**src/rtl/fxp_pkg.sv**
```systemverilog
// -----------------------------------------------------------------------------
// fxp_pkg
// Shared definitions for the sequential fixed-point multiplier:
//   - rounding-mode encodings carried on i_rnd_mode
//   - FSM state encoding of fxp_mult_seq (also visible on its dbg_state port)
//   - round_up(): the round-increment decision used by fxp_round
// -----------------------------------------------------------------------------
package fxp_pkg;

   // Rounding modes. Encoding 2'b11 is not named and behaves as truncation.
   localparam logic [1:0] RND_TRUNC     = 2'b00;  // toward zero (magnitude truncation)
   localparam logic [1:0] RND_HALF_AWAY = 2'b01;  // half away from zero
   localparam logic [1:0] RND_CONV      = 2'b10;  // half to even

   typedef enum logic [1:0] {
      ST_IDLE  = 2'd0,
      ST_BUSY  = 2'd1,
      ST_FINAL = 2'd2,
      ST_DONE  = 2'd3
   } fsm_state_t;

   // Decide whether the truncated magnitude must be incremented.
   // Rounding acts on the magnitude, so "away from zero" is simply "up".
   function automatic logic round_up(input logic [1:0] mode,
                                     input logic       guard,
                                     input logic       sticky,
                                     input logic       lsb);
      logic up;
      up = 1'b0;
      case (mode)
         RND_HALF_AWAY: up = guard;
         RND_CONV:      up = guard & (sticky | lsb);
         default:       up = 1'b0;
      endcase
      return up;
   endfunction

endpackage

```
**src/rtl/fxp_round.sv**
```systemverilog
// -----------------------------------------------------------------------------
// fxp_round
// Combinational back end of the multiplier: rounds a 2N-bit unsigned product
// magnitude at bit Q, applies the sign, detects overflow of the N-bit signed
// result and optionally saturates.
//
// Configuration macro: FXP_MULT_SAT_EN
//   defined   -> overflowing results clamp to the most positive/negative value
//   undefined -> overflowing results wrap (low N bits of the signed result)
//
// Ports:
//   mag    in  2N  unsigned product magnitude |A|*|B|
//   neg    in  1   result sign (1 = negative)
//   mode   in  2   rounding mode (fxp_pkg RND_*)
//   result out N   signed rounded result
//   ovr    out 1   rounded result not representable in N signed bits
// -----------------------------------------------------------------------------
module fxp_round
   import fxp_pkg::*;
#(
   parameter int Q = 15,
   parameter int N = 32
) (
   input  logic [2*N-1:0] mag,
   input  logic           neg,
   input  logic [1:0]     mode,
   output logic [N-1:0]   result,
   output logic           ovr
);

   localparam int W = 2 * N;

   // Bits Q-2..0 form the sticky field; empty (all-zero mask) when Q == 1.
   localparam logic [W-1:0] STICKY_MASK = (W'(1) << (Q - 1)) - W'(1);
   // Largest representable magnitudes for positive and negative results.
   localparam logic [W-1:0] POS_LIMIT   = (W'(1) << (N - 1)) - W'(1);
   localparam logic [W-1:0] NEG_LIMIT   = (W'(1) << (N - 1));

   logic [W-1:0] shifted;
   logic [W-1:0] rmag;
   logic [N-1:0] signed_low;
   logic         guard;
   logic         sticky;
   logic         up;
   logic         big;

   always_comb begin
      shifted    = mag >> Q;
      guard      = mag[Q-1];
      sticky     = |(mag & STICKY_MASK);
      up         = round_up(mode, guard, sticky, shifted[0]);
      // shifted < 2^(W-Q), so the increment cannot carry out of W bits.
      rmag       = shifted + W'(up);
      big        = neg ? (rmag > NEG_LIMIT) : (rmag > POS_LIMIT);
      // Negating a zero magnitude gives zero, so -0 never appears.
      signed_low = neg ? (~rmag[N-1:0] + N'(1)) : rmag[N-1:0];
      ovr        = big;
`ifdef FXP_MULT_SAT_EN
      if (big) begin
         result = neg ? {1'b1, {(N-1){1'b0}}} : {1'b0, {(N-1){1'b1}}};
      end else begin
         result = signed_low;
      end
`else
      result     = signed_low;
`endif
   end

endmodule

```
**src/rtl/fxp_mult_seq.sv**
```systemverilog
// -----------------------------------------------------------------------------
// fxp_mult_seq
// Sequential signed Q-format multiplier: result = round((A*B) >> Q).
// One radix-2 shift-add step per cycle on operand magnitudes, then one cycle
// of rounding / sign / overflow handling in fxp_round.
//
// Configuration macro: FXP_MULT_SAT_EN (saturate on overflow, see fxp_round)
//
// Handshake: an operation is accepted on a rising edge where i_valid and
// o_ready are both high (o_ready is high only in IDLE, inputs seen elsewhere
// are ignored, nothing is queued); a result is consumed on a rising edge
// where o_valid and i_ready are both high. o_result/ovr hold while o_valid
// is high and i_ready is low.
//
// Ports:
//   i_clk          in  1  clock, rising edge
//   i_rst          in  1  synchronous active-high reset
//   i_valid        in  1  operands presented
//   o_ready        out 1  able to accept operands (IDLE)
//   i_multiplicand in  N  signed operand A
//   i_multiplier   in  N  signed operand B
//   i_rnd_mode     in  2  rounding mode, captured with the operands
//   o_valid        out 1  result available (DONE)
//   i_ready        in  1  consumer accepts result
//   o_result       out N  signed rounded product
//   ovr            out 1  rounded result overflowed N signed bits
//   dbg_state      out 2  current FSM state
// -----------------------------------------------------------------------------
module fxp_mult_seq
   import fxp_pkg::*;
#(
   parameter int Q = 15,
   parameter int N = 32
) (
   input  logic             i_clk,
   input  logic             i_rst,
   input  logic             i_valid,
   output logic             o_ready,
   input  logic [N-1:0]     i_multiplicand,
   input  logic [N-1:0]     i_multiplier,
   input  logic [1:0]       i_rnd_mode,
   output logic             o_valid,
   input  logic             i_ready,
   output logic [N-1:0]     o_result,
   output logic             ovr,
   output fsm_state_t       dbg_state
);

   localparam int CW = $clog2(N) + 1;

   fsm_state_t       state;
   logic [2*N-1:0]   acc;      // {partial sum, remaining multiplier bits}
   logic [N-1:0]     mcand;    // |A|
   logic [CW-1:0]    cnt;
   logic             neg;
   logic [1:0]       mode;

   logic [N-1:0]     mag_a;
   logic [N-1:0]     mag_b;
   logic [N:0]       step_sum;
   logic [N-1:0]     rnd_result;
   logic             rnd_ovr;

   // Two's complement negation of -2^(N-1) yields 2^(N-1) as an unsigned
   // N-bit value, so the most negative operand keeps its full magnitude.
   always_comb begin
      mag_a    = i_multiplicand[N-1] ? (~i_multiplicand + N'(1)) : i_multiplicand;
      mag_b    = i_multiplier[N-1]   ? (~i_multiplier   + N'(1)) : i_multiplier;
      step_sum = {1'b0, acc[2*N-1:N]} + {1'b0, (acc[0] ? mcand : {N{1'b0}})};
   end

   fxp_round #(.Q(Q), .N(N)) u_round (
      .mag    (acc),
      .neg    (neg),
      .mode   (mode),
      .result (rnd_result),
      .ovr    (rnd_ovr)
   );

   always_ff @(posedge i_clk) begin
      if (i_rst) begin
         state    <= ST_IDLE;
         o_ready  <= 1'b1;
         o_valid  <= 1'b0;
         o_result <= '0;
         ovr      <= 1'b0;
         acc      <= '0;
         mcand    <= '0;
         cnt      <= '0;
         neg      <= 1'b0;
         mode     <= RND_TRUNC;
      end else begin
         case (state)
            ST_IDLE: begin
               if (i_valid && o_ready) begin
                  mcand   <= mag_a;
                  acc     <= {{N{1'b0}}, mag_b};
                  neg     <= i_multiplicand[N-1] ^ i_multiplier[N-1];
                  mode    <= i_rnd_mode;
                  cnt     <= '0;
                  o_ready <= 1'b0;
                  state   <= ST_BUSY;
               end
            end
            ST_BUSY: begin
               // Add |A| into the upper half when the current multiplier bit
               // is set, then shift the whole register right by one.
               acc <= {step_sum, acc[N-1:1]};
               if (cnt == CW'(N - 1)) begin
                  cnt   <= '0;
                  state <= ST_FINAL;
               end else begin
                  cnt <= cnt + CW'(1);
               end
            end
            ST_FINAL: begin
               o_result <= rnd_result;
               ovr      <= rnd_ovr;
               o_valid  <= 1'b1;
               state    <= ST_DONE;
            end
            ST_DONE: begin
               if (o_valid && i_ready) begin
                  o_valid <= 1'b0;
                  o_ready <= 1'b1;
                  state   <= ST_IDLE;
               end
            end
            default: begin
               state   <= ST_IDLE;
               o_ready <= 1'b1;
               o_valid <= 1'b0;
            end
         endcase
      end
   end

   assign dbg_state = state;

endmodule

```
**config.mk**
```make
export PLATFORM = asap7
export DESIGN_NAME = fxp_mult_seq
export DESIGN_NICKNAME = d
export VERILOG_FILES = /design/src/rtl/fxp_pkg.sv /design/src/rtl/fxp_round.sv /design/src/rtl/fxp_mult_seq.sv
export SDC_FILE = /design/constraint.sdc
export NUM_CORES = 1
export LEC_CHECK = 0
export BUFFER_PORTS_ARGS = -buffer_cell BUFx2_ASAP7_75t_R
export CORE_ASPECT_RATIO = 0.8
export CORE_UTILIZATION = 43
export CORNER = WC
export DETAILED_ROUTE_END_ITERATION = 10
export PLACE_DENSITY_LB_ADDON = 0.08
export SETUP_SLACK_MARGIN = 5.0
export SYNTH_ARGS = -nofsm -noshare
export SYNTH_HDL_FRONTEND = slang
export SYNTH_SLANG_ARGS = --single-unit
```
**constraint.sdc**
```tcl
# times in ps, capacitances in fF
create_clock -name i_clk -period 1120 [get_ports i_clk]
set_clock_uncertainty 10 [all_clocks]
set_input_delay 112 -clock i_clk [delete_from_list [all_inputs] [get_ports i_clk]]
set_output_delay 112 -clock i_clk [all_outputs]
set_load 0.5 [all_outputs]
```
Word-level counts from Yosys, hierarchy flattened

Index checks and enable logic that the tools add are counted.

Equal/unequal tests: 9
Reduce and logical (&&, ||, !) cells: 12
Order comparisons: 2
Add/sub/neg operators: 6
Shift operators: 0
Divide/modulo/power cells: 0
Bitwise operators: 6
Multipliers: 0
Muxes and demuxes: 20

Operators by type and width:

| operator                                                         | count |
|---|---|
| two-way mux 32 bit                                               | 4 |
| one-hot mux 64 bit (2 select lines)                              | 1 |
| adder 32 x 1 -> 32 bit (second input constant)                   | 3 |
| NOT 32 bit                                                       | 3 |
| greater-than comparator 64 x 31 -> 1 bit (second input constant) | 1 |
| greater-than comparator 64 x 32 -> 1 bit (second input constant) | 1 |
| two-way mux 64 bit                                               | 1 |
| adder 49 x 1 -> 50 bit                                           | 1 |
| adder 32 x 32 -> 33 bit                                          | 1 |
| OR reduction 14 bit                                              | 1 |
| two-way mux 6 bit                                                | 2 |
| one-hot mux 6 bit (2 select lines)                               | 1 |
| one-hot mux 2 bit (4 select lines)                               | 1 |
| adder 6 x 1 -> 6 bit (second input constant)                     | 1 |
| == test 2 bit (second input constant)                            | 3 |
| == test 6 x 5 -> 1 bit (second input constant)                   | 1 |
| two-way mux 2 bit                                                | 3 |
| != test 2 bit (second input constant)                            | 3 |
| one-hot mux 1 bit (2 select lines)                               | 3 |
| AND reduction 2 bit                                              | 3 |
| AND reduction 3 bit                                              | 2 |
| nonzero test 2 bit                                               | 3 |
| == test 2 x 1 -> 1 bit (second input constant)                   | 2 |
| two-way mux 1 bit                                                | 4 |
| other kinds (5)                                                  | 6 |

Bits in read-only memories: 0
Output and inout port bits: 37
Logic and storage cells: 65
Bits in latches: 0
RAM bits: 0
Input port bits: 70
Memories kept: 0
Bits in registers: 142

Depth between registers and ports, before layout

Gate-level depths: netlist of run 1.

Depth after elaboration: 8
Mapped depth: 19
Depth with buffers taken out: 12

Hierarchy

Synthesis of run 1 repeated with hierarchy kept, for this count alone.

Cells, all modules: 1578
Area total of the unflattened synthesis: 187.907 sq um

Modules (own cells, without submodules):

| module       | sequential area each (sq um) | area an instance (sq um) | cells each | times used |
|---|---|---|---|---|
| fxp_mult_seq | 41.407                       | 153.046                  | 1268       | 1 |
| fxp_round    | 0.000                        | 34.861                   | 310        | 1 |

Worst setup path after synthesis of run 1

Ideal clock, no wire load.

Path kind: register to register
From: register acc[0]
To: register acc[57]
Setup slack: -26.6 ps
Library setup time: 27.6 ps
Stages on the path, launching flop included: 20
Path buffers: 7
Data required time: 1082.4 ps
Clock period less this slack: 1146.6 ps
Data arrival time: 1109.1 ps
Cell sequence: DFFHQNx1 BUFx2 BUFx2 BUFx2 BUFx2 BUFx2 BUFx2 NOR2x1 FAx1 NOR3x1 AO221x1 AND5x1 OA211x2 OA211x2 OA211x2 OR3x1 AO21x1 XOR2x2 AO32x1 BUFx2

Longest elaborated chain between the ends: 3

RTL lines:

| item                                | line                | text |
|---|---|---|
| start: declaration                  | fxp_mult_seq.sv:52  | `logic [2*N-1:0] acc;` |
| start signal: assignment            | fxp_mult_seq.sv:97  | `acc <= {{N{1'b0}}, mag_b};` |
| start signal: assignment            | fxp_mult_seq.sv:108 | `acc <= {step_sum, acc[N-1:1]};` |
| two-way mux 32 bit                  | fxp_mult_seq.sv:69  | `step_sum = {1'b0, acc[2*N-1:N]} + {1'b0, (acc[0] ? mcand : {N{1'b0}})};` |
| adder 32 x 32 -> 33 bit             | fxp_mult_seq.sv:69  |  |
| one-hot mux 64 bit (2 select lines) | fxp_mult_seq.sv:93  | `case (state)` |

Every way passes these cells.
A chain may end at the register's enable or synchronous reset.

Final worst setup path of run 1

From: register acc[32]
To: register acc[57]

Longest elaborated chain between the ends: 2

RTL lines:

| item                                | line |
|---|---|
| adder 32 x 32 -> 33 bit             | fxp_mult_seq.sv:69 |
| one-hot mux 64 bit (2 select lines) | fxp_mult_seq.sv:93 |

Every way passes these cells.

==> results of run 1 <==
## metrics by stage
stage | utilization [%] | area [um^2] | hold slack, ps | power [uW]
after floorplan | - | 177 | 68.4 | 215
after global placement | 43.9 | 177 | 71.8 | 223
after detailed placement | 43.9 | 177 | 72.0 | 223
after CTS | 46.1 | 186 | 25.7 | 407
after global routing | 46.1 | 186 | 26.2 | 417
final | 46.1 | 186 | 32.1 | 405
## layout make-up
cell class	instances	share of cell area, %
inverters	87	2.06
multi-input cells	1066	64.2
well taps	132	2.07
flip-flops and latches	142	22.2
clock buffers	30	4.66
repair buffers	117	4.69
clock inverters	2	0.0782
## worst min-delay path: cells and delay by family
| family | cells | cell delay [ps] |
|---|---|---|
| compound gates | 2 | 42 |
| buf+inv | 1 | 23 |
## power breakdown
group          switching (uW)  internal (uW)
clock                    54.2            131
sequential               11.2            128
combinational            36.8           41.8
total                     102            301
## Yosys cell counts (3+ instances only)
master | n | area (um^2)
OR5x1 | 13 | 1.52
OA21x2 | 53 | 5.41
AO31x2 | 4 | 0.933
NAND3x1 | 4 | 0.642
AND2x2 | 76 | 6.65
AND4x1 | 24 | 2.45
BUFx2 | 169 | 12.3
AOI22x1 | 7 | 1.02
AND3x1 | 35 | 3.06
NAND2x1 | 69 | 6.04
INVx1 | 87 | 3.81
MAJx2 | 12 | 1.57
AOI211x1 | 6 | 1.05
AO221x1 | 7 | 1.02
OR2x2 | 62 | 5.42
AO211x2 | 3 | 0.700
OA211x2 | 64 | 7.46
AOI21x1 | 42 | 4.90
OAI21x1 | 29 | 3.38
OAI22x1 | 19 | 2.77
OR5x2 | 3 | 0.394
DFFHQNx1 | 142 | 41.4
AO21x1 | 99 | 8.66
NOR2x1 | 90 | 7.87
OR3x1 | 88 | 7.70
OR4x1 | 28 | 2.86
AO32x1 | 16 | 1.87
XOR2x2 | 38 | 6.09
NOR3x1 | 7 | 1.12
AND5x1 | 7 | 0.816
XNOR2x2 | 125 | 20.0
OA222x2 | 25 | 4.37
## flip-flops by register name (all words and copies together) (netlist names)
signal     count
dbg_state      2
cnt            6
o_result      32
o_valid        1
o_ready        1
neg            1
mode           2
acc           64
ovr            1
mcand         32
## kinds of logic (layout without fill, tap and decap cells)
| group | after synthesis | count (layout) | synth area share (%) |
|---|---|---|---|
| buf+inv | 259 | 236 | 9.24 |
| simple gates | 510 | 510 | 26.5 |
| fa+ha+maj | 13 | 13 | 1.00 |
| compound gates | 380 | 380 | 25.2 |
| xor+xnor | 163 | 163 | 14.7 |
| flops | 142 | 142 | 23.3 |
## worst min path at each step
stage,to,from,slack [ps],depth (start not counted)
5_1_grt,dbg_state[1]$_SDFFE_PP0P_,i_ready,26,3
2_1_floorplan,o_ready$_SDFFE_PP1P_,o_ready$_SDFFE_PP1P_,68,1
4_1_cts,o_valid$_SDFFE_PP0P_,i_ready,26,3
6_report,o_valid$_SDFFE_PP0P_,i_ready,32,3
3_5_place_dp,o_ready$_SDFFE_PP1P_,o_ready$_SDFFE_PP1P_,72,1
3_3_place_gp,o_ready$_SDFFE_PP1P_,o_ready$_SDFFE_PP1P_,72,1
## layer usage
metal | vias up | track usage, % | wire length [um]
M1 | 5017 | - | -
M4 | 80 | 2.28 | 216
M5 | 0 | 2.01 | 82
M3 | 478 | 14.7 | 1530
M6 | 0 | 0 | 0
M2 | 6868 | 25.5 | 1900
M7 | - | 0 | 0
==> results.yml, run 1 <==
worst_setup_path:
  r2r_start: "acc[32]$_SDFFE_PP0P_"
  crit_family: "compound AO/OA/AOI/OAI gates"
  critPathCaptureType: "flop"
  worst-path-buf-inv: 0
  reg2reg_depth: 12
  arrival_ps: 935
  r2r-end: "acc[57]$_SDFFE_PP0P_"
  slowest_delay_ps: 143
  crit_slowest_cell: "DFFHQNx1"
  critPathCapture: "acc[57]$_SDFFE_PP0P_"
  crit_cells: 12
  crit_type: "reg -> reg"
  critical_path.max_fanout: 11
  cpMostUsedCell: "OA211x2"
  start_kind: "flop"
  crit_path_start: "acc[32]$_SDFFE_PP0P_"
  ff2ff_setup_slack_ps: 265
  path_cells: "NOR3x1, FAx1, NOR3x1, AO221x1, AND5x1, OA211x2, OA211x2, OA211x2, OR3x1, AO21x1, XOR2x2, AO32x1"
  cp_data_required_time_ps: 1201
global_route:
  grt_max_degree: 89
  overflow: 0
  grt_pass1_vias: 11056
  grt_pass1_wl_um: 5810
  grtUsageTotal_pct: 9.03
place:
  dp_hpwl_um: 2800
  dp.cells: 1544
  pre_cts_ws_ps: 216
  io_buffers: 106
  gp_congestion: 0.547
sta:
  finalHoldViolations: 0
  finalCritPeriodShare_pct: 76.3
  worst_slack_ps: 265
  setup_tns_ps: 0
  max_freq_mhz: 1170
  slew_headroom_pct: 2.01
  report.final.setup_viol: 0
  worstMarginPinSlew_ps: 314
  rsz0062_at_grt: "no"
  period_needed_ps: 855
  drv_slew: 0
clock_tree:
  root_buffer: "BUFx8"
  post_cts_resized: 0
  cts.clk_slew.worst_paths_ps: 19
  cts_tree: "built"
  cts_post_setup_buffers_inserted: 0
  numCtsBuffers: 17
  h-tree-depth: 4
  cts_sinks: 142
  clockBufferDepth: 2
  clkLatencyLatePin_ps: 115
  postCtsHoldBufs: 0
detailed_routing:
  num_vias: 12443
  vias_per_cell: 7.90
  wl_per_cell_um: 2.36
  drc: 0
  firstDrtPassIters: 4
  wl_um: 3730
  drtIter0Drc: 346
  ant_nets: 0
floorplan:
  num_rows: 66
  start_util_pct: 43.9
  die_y_um: 20.2
  die_x_um: 24.7
  fp.dieArea_um2: 498
  core_area_um2: 404
  num_io_pins: 107
cells_and_area:
  drive_gt1_share_pct: 43.3
  synthToLayoutAreaGrowth_pct: 5.01
  regArea_um2: 41.5
  nFillCells: 2100
  final_cell_mix: "140 x DFFHQNx1, 125 x XNOR2x2, 113 x BUFx2, 99 x AO21x1, 90 x NOR2x1"
  multi_input_area_um2: 120
  fin_cells: 1576
  fin_nets: 1502
  final_common_cell: "DFFHQNx1"
  insertedDiodeCount: 0
power:
  ir_worst_vdd_v: 0.00112
  p_per_area_nw_per_um2: 2170
  p_leak_uw: 2.47
run:
  cap_violations: 0
synthesis:
  syn_nets: 1538
  synth_cells: 1467
  yosys_warnings: 1
  yosysUniqueCellTypes: 42
  ys_seq_area_share_pct: 23.3
  synth-main-ff-cell: "DFFHQNx1"
  yosys_register_bits: 142
  synth_area_um2: 177
  async_reset_ff_share_pct: 0
  syn_avg_cell_area_um2: 0.121
hold_path:
  hp-class: "in -> reg"
run_status:
  status: "completed"
No activity file was read; power rests on OpenSTA's default activity.
==> inputs of run 2 (changes only) <==
- ABC_AREA: not set -> 1
- clock period: 1120 -> 842 ps (I/O delays scaled with it)
==> results.yml, run 2 <==
clock_tree:
  cts_sinks: 142
  cts_tree: "built"
  clockBufferDepth: 2
  post_cts_resized: 0
  cts_post_setup_buffers_inserted: 0
  clkLatencyLatePin_ps: 118
  numCtsBuffers: 17
  root_buffer: "BUFx8"
  h-tree-depth: 4
  cts.clk_slew.worst_paths_ps: 20
sta:
  worstMarginPinSlew_ps: 253
  slew_headroom_pct: 20.8
  max_freq_mhz: 1270
  rsz0062_at_grt: "no"
  finalHoldViolations: 0
  worst_slack_ps: 52.7
  hold_ws_ps: 7.21
  period_needed_ps: 789
  setup_tns_ps: 0
  finalCritPeriodShare_pct: 93.7
  report.final.setup_viol: 0
  drv_slew: 0
synthesis:
  synthTopCellsByCount: "266 x INVx1, 207 x AO21x1, 168 x NOR2x1"
  syn_avg_cell_area_um2: 0.109
  yosysTopAreaCellShare_pct: 22.0
  synth_cells: 1722
  synth_most_common_cell: "INVx1"
  yosys_register_bits: 142
  synth_area_um2: 188
  yosys_warnings: 1
  yosysUniqueCellTypes: 38
  async_reset_ff_share_pct: 0
  synth_area_leader_cell: "DFFHQNx1"
  ys_seq_area_share_pct: 22.0
  synth-main-ff-cell: "DFFHQNx1"
  syn_nets: 1793
  yosys-top-cells-area: "DFFHQNx1 22%, AO21x1 9.6%, XOR2x2 8.3%, OA21x2 8.3%, NOR2x1 7.8%"
detailed_routing:
  m2_length_um: 1980
  vias_per_cell: 7.28
  m4_length_um: 274
  drc: 0
  drtIter0Drc: 194
  wl_per_cell_um: 2.23
  wl_um: 4320
  num_vias: 14144
  m3_length_um: 1990
  firstDrtPassIters: 4
  ant_nets: 0
global_route:
  top_usage_layer: "M2"
  m3_usage_pct: 19.1
  m2_usage_pct: 25.4
  overflow: 0
  grt_max_degree: 59
  grt_pass1_wl_um: 6720
  grt_use_m4_pct: 2.65
  grt_pass1_vias: 13016
  grtUsageTotal_pct: 10.0
floorplan:
  fp.dieArea_um2: 526
  die_y_um: 20.7
  die_x_um: 25.4
  start_util_pct: 43.3
  num_rows: 69
  core_area_um2: 435
  num_io_pins: 107
place:
  dpl_cell_area_um2: 196
  gp_congestion: 0.575
  dp.cells: 1908
  pre_cts_ws_ps: 62.0
  io_buffers: 106
  dp_hpwl_um: 3390
worst_setup_path:
  critPathCaptureType: "flop"
  ff2ff_setup_slack_ps: 53
  slowest_delay_ps: 104
  cp_data_required_time_ps: 921
  crit_type: "reg -> reg"
  crit_family: "simple AND/OR/NAND/NOR gates"
  crit_slowest_cell: "DFFHQNx1"
  start_kind: "flop"
  worst-path-buf-inv: 2
  cpMostUsedCell: "NOR2x1"
  critical_path.max_fanout: 8
  path_cells: "INVx5, NOR2x1, NAND2x1, OAI21x1, AOI21x1, NAND2x1, NOR2x1, NAND2x1, NOR2x1, XOR2x2, INVx1, OAI21x1, NOR2x1, NOR2x1, AOI21x1, XOR2x2, AOI21x1"
  arrival_ps: 868
hold_path:
  hp-class: "in -> reg"
cells_and_area:
  synthToLayoutAreaGrowth_pct: 8.75
  final_common_cell: "INVx1"
  drive_gt1_share_pct: 30.9
  largest_reg_flops: 64
  fin_nets: 1862
  regArea_um2: 41.4
  final_cell_mix: "261 x INVx1, 207 x AO21x1, 168 x NOR2x1, 153 x OA21x2, 141 x DFFHQNx1"
  nFillCells: 2399
  fin_cells: 1942
  insertedDiodeCount: 0
  biggestRegsByFlops: "acc (64), mcand (32), o_result (32)"
  multi_input_area_um2: 129
  largest_register: "acc"
  design_area_um2: 205
power:
  ir_worst_vdd_v: 0.00125
  p_leak_uw: 2.72
  p_per_area_nw_per_um2: 2660
run_status:
  status: "completed"
run:
  cap_violations: 0
-- run 2: layout make-up --
type	count	share of cell area (%)
clock inverters	6	0.285
inverters	269	5.85
repair buffers	129	4.71
clock buffers	26	3.84
flip-flops and latches	142	20.2
multi-input cells	1232	63.1
well taps	138	1.97
-- run 2: tightest hold or removal path: stages --
cell	delay [ps]
BUFx2	23
XOR2x2	34
AOI21x1	12
-- run 2: logic make-up after synthesis --
logic type / share of synthesized area [%]
DFF: 22.0
buffers and inverters: 9.36
AOI/OAI and AO/OA: 31.2
xor gates and xnor gates: 9.55
and+or+nand+nor: 27.8
adders and majority gates: 0.108
-- run 2: metrics by stage --
step	power, uW	utilization [%]
after global routing	560	47.1
after CTS	548	47.1
after floorplan	293	-
final	544	47.1
after global placement	311	45.1
after detailed placement	312	45.1
-- run 2: path summary, 6_finish.rpt --
| kind | from | cells after the start | end |
|---|---|---|---|
| hold reg to reg | mcand[0]$_SDFFE_PP0P_ | 1 | mcand[0]$_SDFFE_PP0P_ |
| setup reg to reg | acc[15]$_SDFFE_PP0P_ | 17 | o_result[27]$_SDFFE_PP0P_ |
| hold / removal | i_multiplicand[25] | 3 | mcand[25]$_SDFFE_PP0P_ |
| setup / recovery | acc[15]$_SDFFE_PP0P_ | 17 | o_result[27]$_SDFFE_PP0P_ |
-- run 2: layer usage --
| metal | up-vias | part of all wire (%) |
|---|---|---|
| M7 | - | 0 |
| M5 | 0 | 1.6 |
| M4 | 88 | 6.3 |
| M3 | 514 | 46 |
| M6 | 0 | 0 |
| M2 | 7767 | 46 |
| M1 | 5775 | - |
-- run 2: timing repair --
action | 4_1_cts | 5_1_grt
endpoints found under the hold margin | 2 | 0
hold buffers | 2 | 0
setup endpoints to repair | 0 | 0
-- run 2: report_power, final --
part | internal (uW) | total (uW) | switching (uW)
clock network | 161 | 238 | 76.4
registers | 170 | 178 | 7.56
logic | 56.9 | 128 | 68.9
==> inputs of run 3 (changes only) <==
==> constraint.sdc (replaced) <==
# times in ps, capacitances in fF
create_clock -name i_clk -period 640 [get_ports i_clk]
set_clock_uncertainty 10 [all_clocks]
set_input_delay 64 -clock i_clk [delete_from_list [all_inputs] [get_ports i_clk]]
set_output_delay 64 -clock i_clk [all_outputs]
set_load 5 [all_outputs]
==> results.yml, run 3 (synthesis gave the netlist of run 2 again) <==
worst_setup_path:
  arrival_ps: 757
  crit_type: "reg -> reg"
  cp_data_required_time_ps: 718
  critPathCaptureType: "flop"
  critical_path.max_fanout: 4
  ff2ff_setup_slack_ps: -38
  start_kind: "flop"
run_status:
  status: "complete, but fails checks"
  violations: "negative setup slack"
cells_and_area:
  multi_input_area_um2: 131
  fin_nets: 2188
  largest_register: "acc"
  final_cell_mix: "373 x BUFx2, 254 x INVx1, 207 x AO21x1, 160 x NOR2x1, 153 x OA21x2"
  synthToLayoutAreaGrowth_pct: 23.2
  nFillCells: 2510
  insertedDiodeCount: 0
  biggestRegsByFlops: "acc (64), mcand (32), o_result (32)"
  largest_reg_flops: 64
  final_core_util_pct: 53.4
  fin_cells: 2268
  regArea_um2: 41.4
  drive_gt1_share_pct: 42.8
  final_common_cell: "BUFx2"
clock_tree:
  cts_tree: "built"
  clockBufferDepth: 2
  clkLatencyLatePin_ps: 118
  numCtsBuffers: 17
  root_buffer: "BUFx8"
  h-tree-depth: 4
  cts.clk_slew.worst_paths_ps: 19
  cts_sinks: 142
hold_path:
  hp-class: "in -> reg"
power:
  ir_worst_vdd_v: 0.00232
  pwr-share-comb_pct: 28.6
  p_per_area_nw_per_um2: 3130
  clkPwrFrac_pct: 39.3
  swShare_pct: 29.3
  p_total_uw: 726
  p_int_uw: 510
  power_frac_seq_pct: 32.1
  switching_power_uw: 213
  p_leak_uw: 3.39
detailed_routing:
  wl_um: 4570
  ant_nets: 0
  num_vias: 15511
  firstDrtPassIters: 4
  drc: 0
  vias_per_cell: 6.84
  drtIter0Drc: 225
  wl_per_cell_um: 2.01
sta:
  max_freq_mhz: 1470
  finalHoldViolations: 0
  rsz0062_at_grt: "yes"
  drv_slew: 0
  report.final.setup_viol: 32
  slew_headroom_pct: 22.1
  period_needed_ps: 678
  finalCritPeriodShare_pct: 106
  hold_ws_ps: 6.00
  worstMarginPinSlew_ps: 249
  worst_slack_ps: -38.4
global_route:
  overflow: 0
  grt_pass1_wl_um: 7110
  grt_max_degree: 44
  grt_pass1_vias: 14240
  grtUsageTotal_pct: 10.5
floorplan:
  fp.dieArea_um2: 526
  start_util_pct: 43.3
  die_y_um: 20.7
  num_rows: 69
  core_area_um2: 435
  num_io_pins: 107
  die_x_um: 25.4
place:
  dp.cells: 2180
  gp_congestion: 0.574
  io_buffers: 106
  dp_hpwl_um: 3590
  pre_cts_ws_ps: -56.4
run:
  cap_violations: 0
[run 3: metal layers]
| metal | track usage, % | routed length (um) |
|---|---|---|
| M6 | 0 | 0 |
| M3 | 20.3 | 2130 |
| M4 | 2.85 | 320 |
| M2 | 26.5 | 2050 |
| M5 | 1.54 | 67 |
| M7 | 0 | 0 |
[run 3: cell type report]
type,instances,share of cell area [%]
well taps,138,1.73
clock buffers,23,2.92
clock inverters,9,0.358
repair buffers,455,15.4
flip-flops and latches,142,17.9
inverters,269,5.26
multi-input cells,1232,56.4
[run 3: path summary, 6_finish.rpt]
| kind | end | startpoint | depth (start not counted) |
|---|---|---|---|
| max reg2reg | o_result[31]$_SDFFE_PP0P_ | acc[12]$_SDFFE_PP0P_ | 18 |
| min | mcand[29]$_SDFFE_PP0P_ | i_multiplicand[29] | 4 |
| min reg2reg | mcand[0]$_SDFFE_PP0P_ | mcand[0]$_SDFFE_PP0P_ | 1 |
| max | o_result[31]$_SDFFE_PP0P_ | acc[12]$_SDFFE_PP0P_ | 18 |
[run 3: metrics by stage]
stage               setup TNS [ps]  instance area, um^2
detailed placement           -1228                  217
global route                 -1586                  232
global placement              -931                  217
floorplan                     -812                  188
CTS                           -483                  229
finish                        -691                  232
[run 3: what timing repair did]
| item | CTS | global route |
|---|---|---|
| endpoints found under the hold margin | 10 | 0 |
| hold buffers | 11 | 0 |
| gates resized for setup | 43 | 51 |
| cloned | 0 | 1 |
| endpoints found under the setup margin | 43 | 44 |
| pin swaps | 28 | 41 |
| setup buffers | 20 | 29 |
[run 3: power groups by stage]
stage / Sequential (uW) / Combinational (uW) / Clock, uW
floorplan: 238 / 147 / 0
finish: 233 / 208 / 286
global placement: 239 / 192 / 0
detailed placement: 239 / 193 / 0
CTS: 233 / 201 / 289
global route: 233 / 218 / 297
[run 3: critical path: stages (launching register included)]
cell and delay (ps):
DFFHQNx1 83, NAND2x1 36, NOR2x2 23, NAND2x1 20, OAI21x1 18, AOI21x1 53, BUFx3 55, NAND3x2 24
INVx2 20, AND2x4 33, BUFx2 31, NAND3x1 19, XOR2x2 63, OAI21x1 27, NOR2x1 21, NAND2x1 20
OAI21x1 22, XOR2x2 48, AOI21x1 18
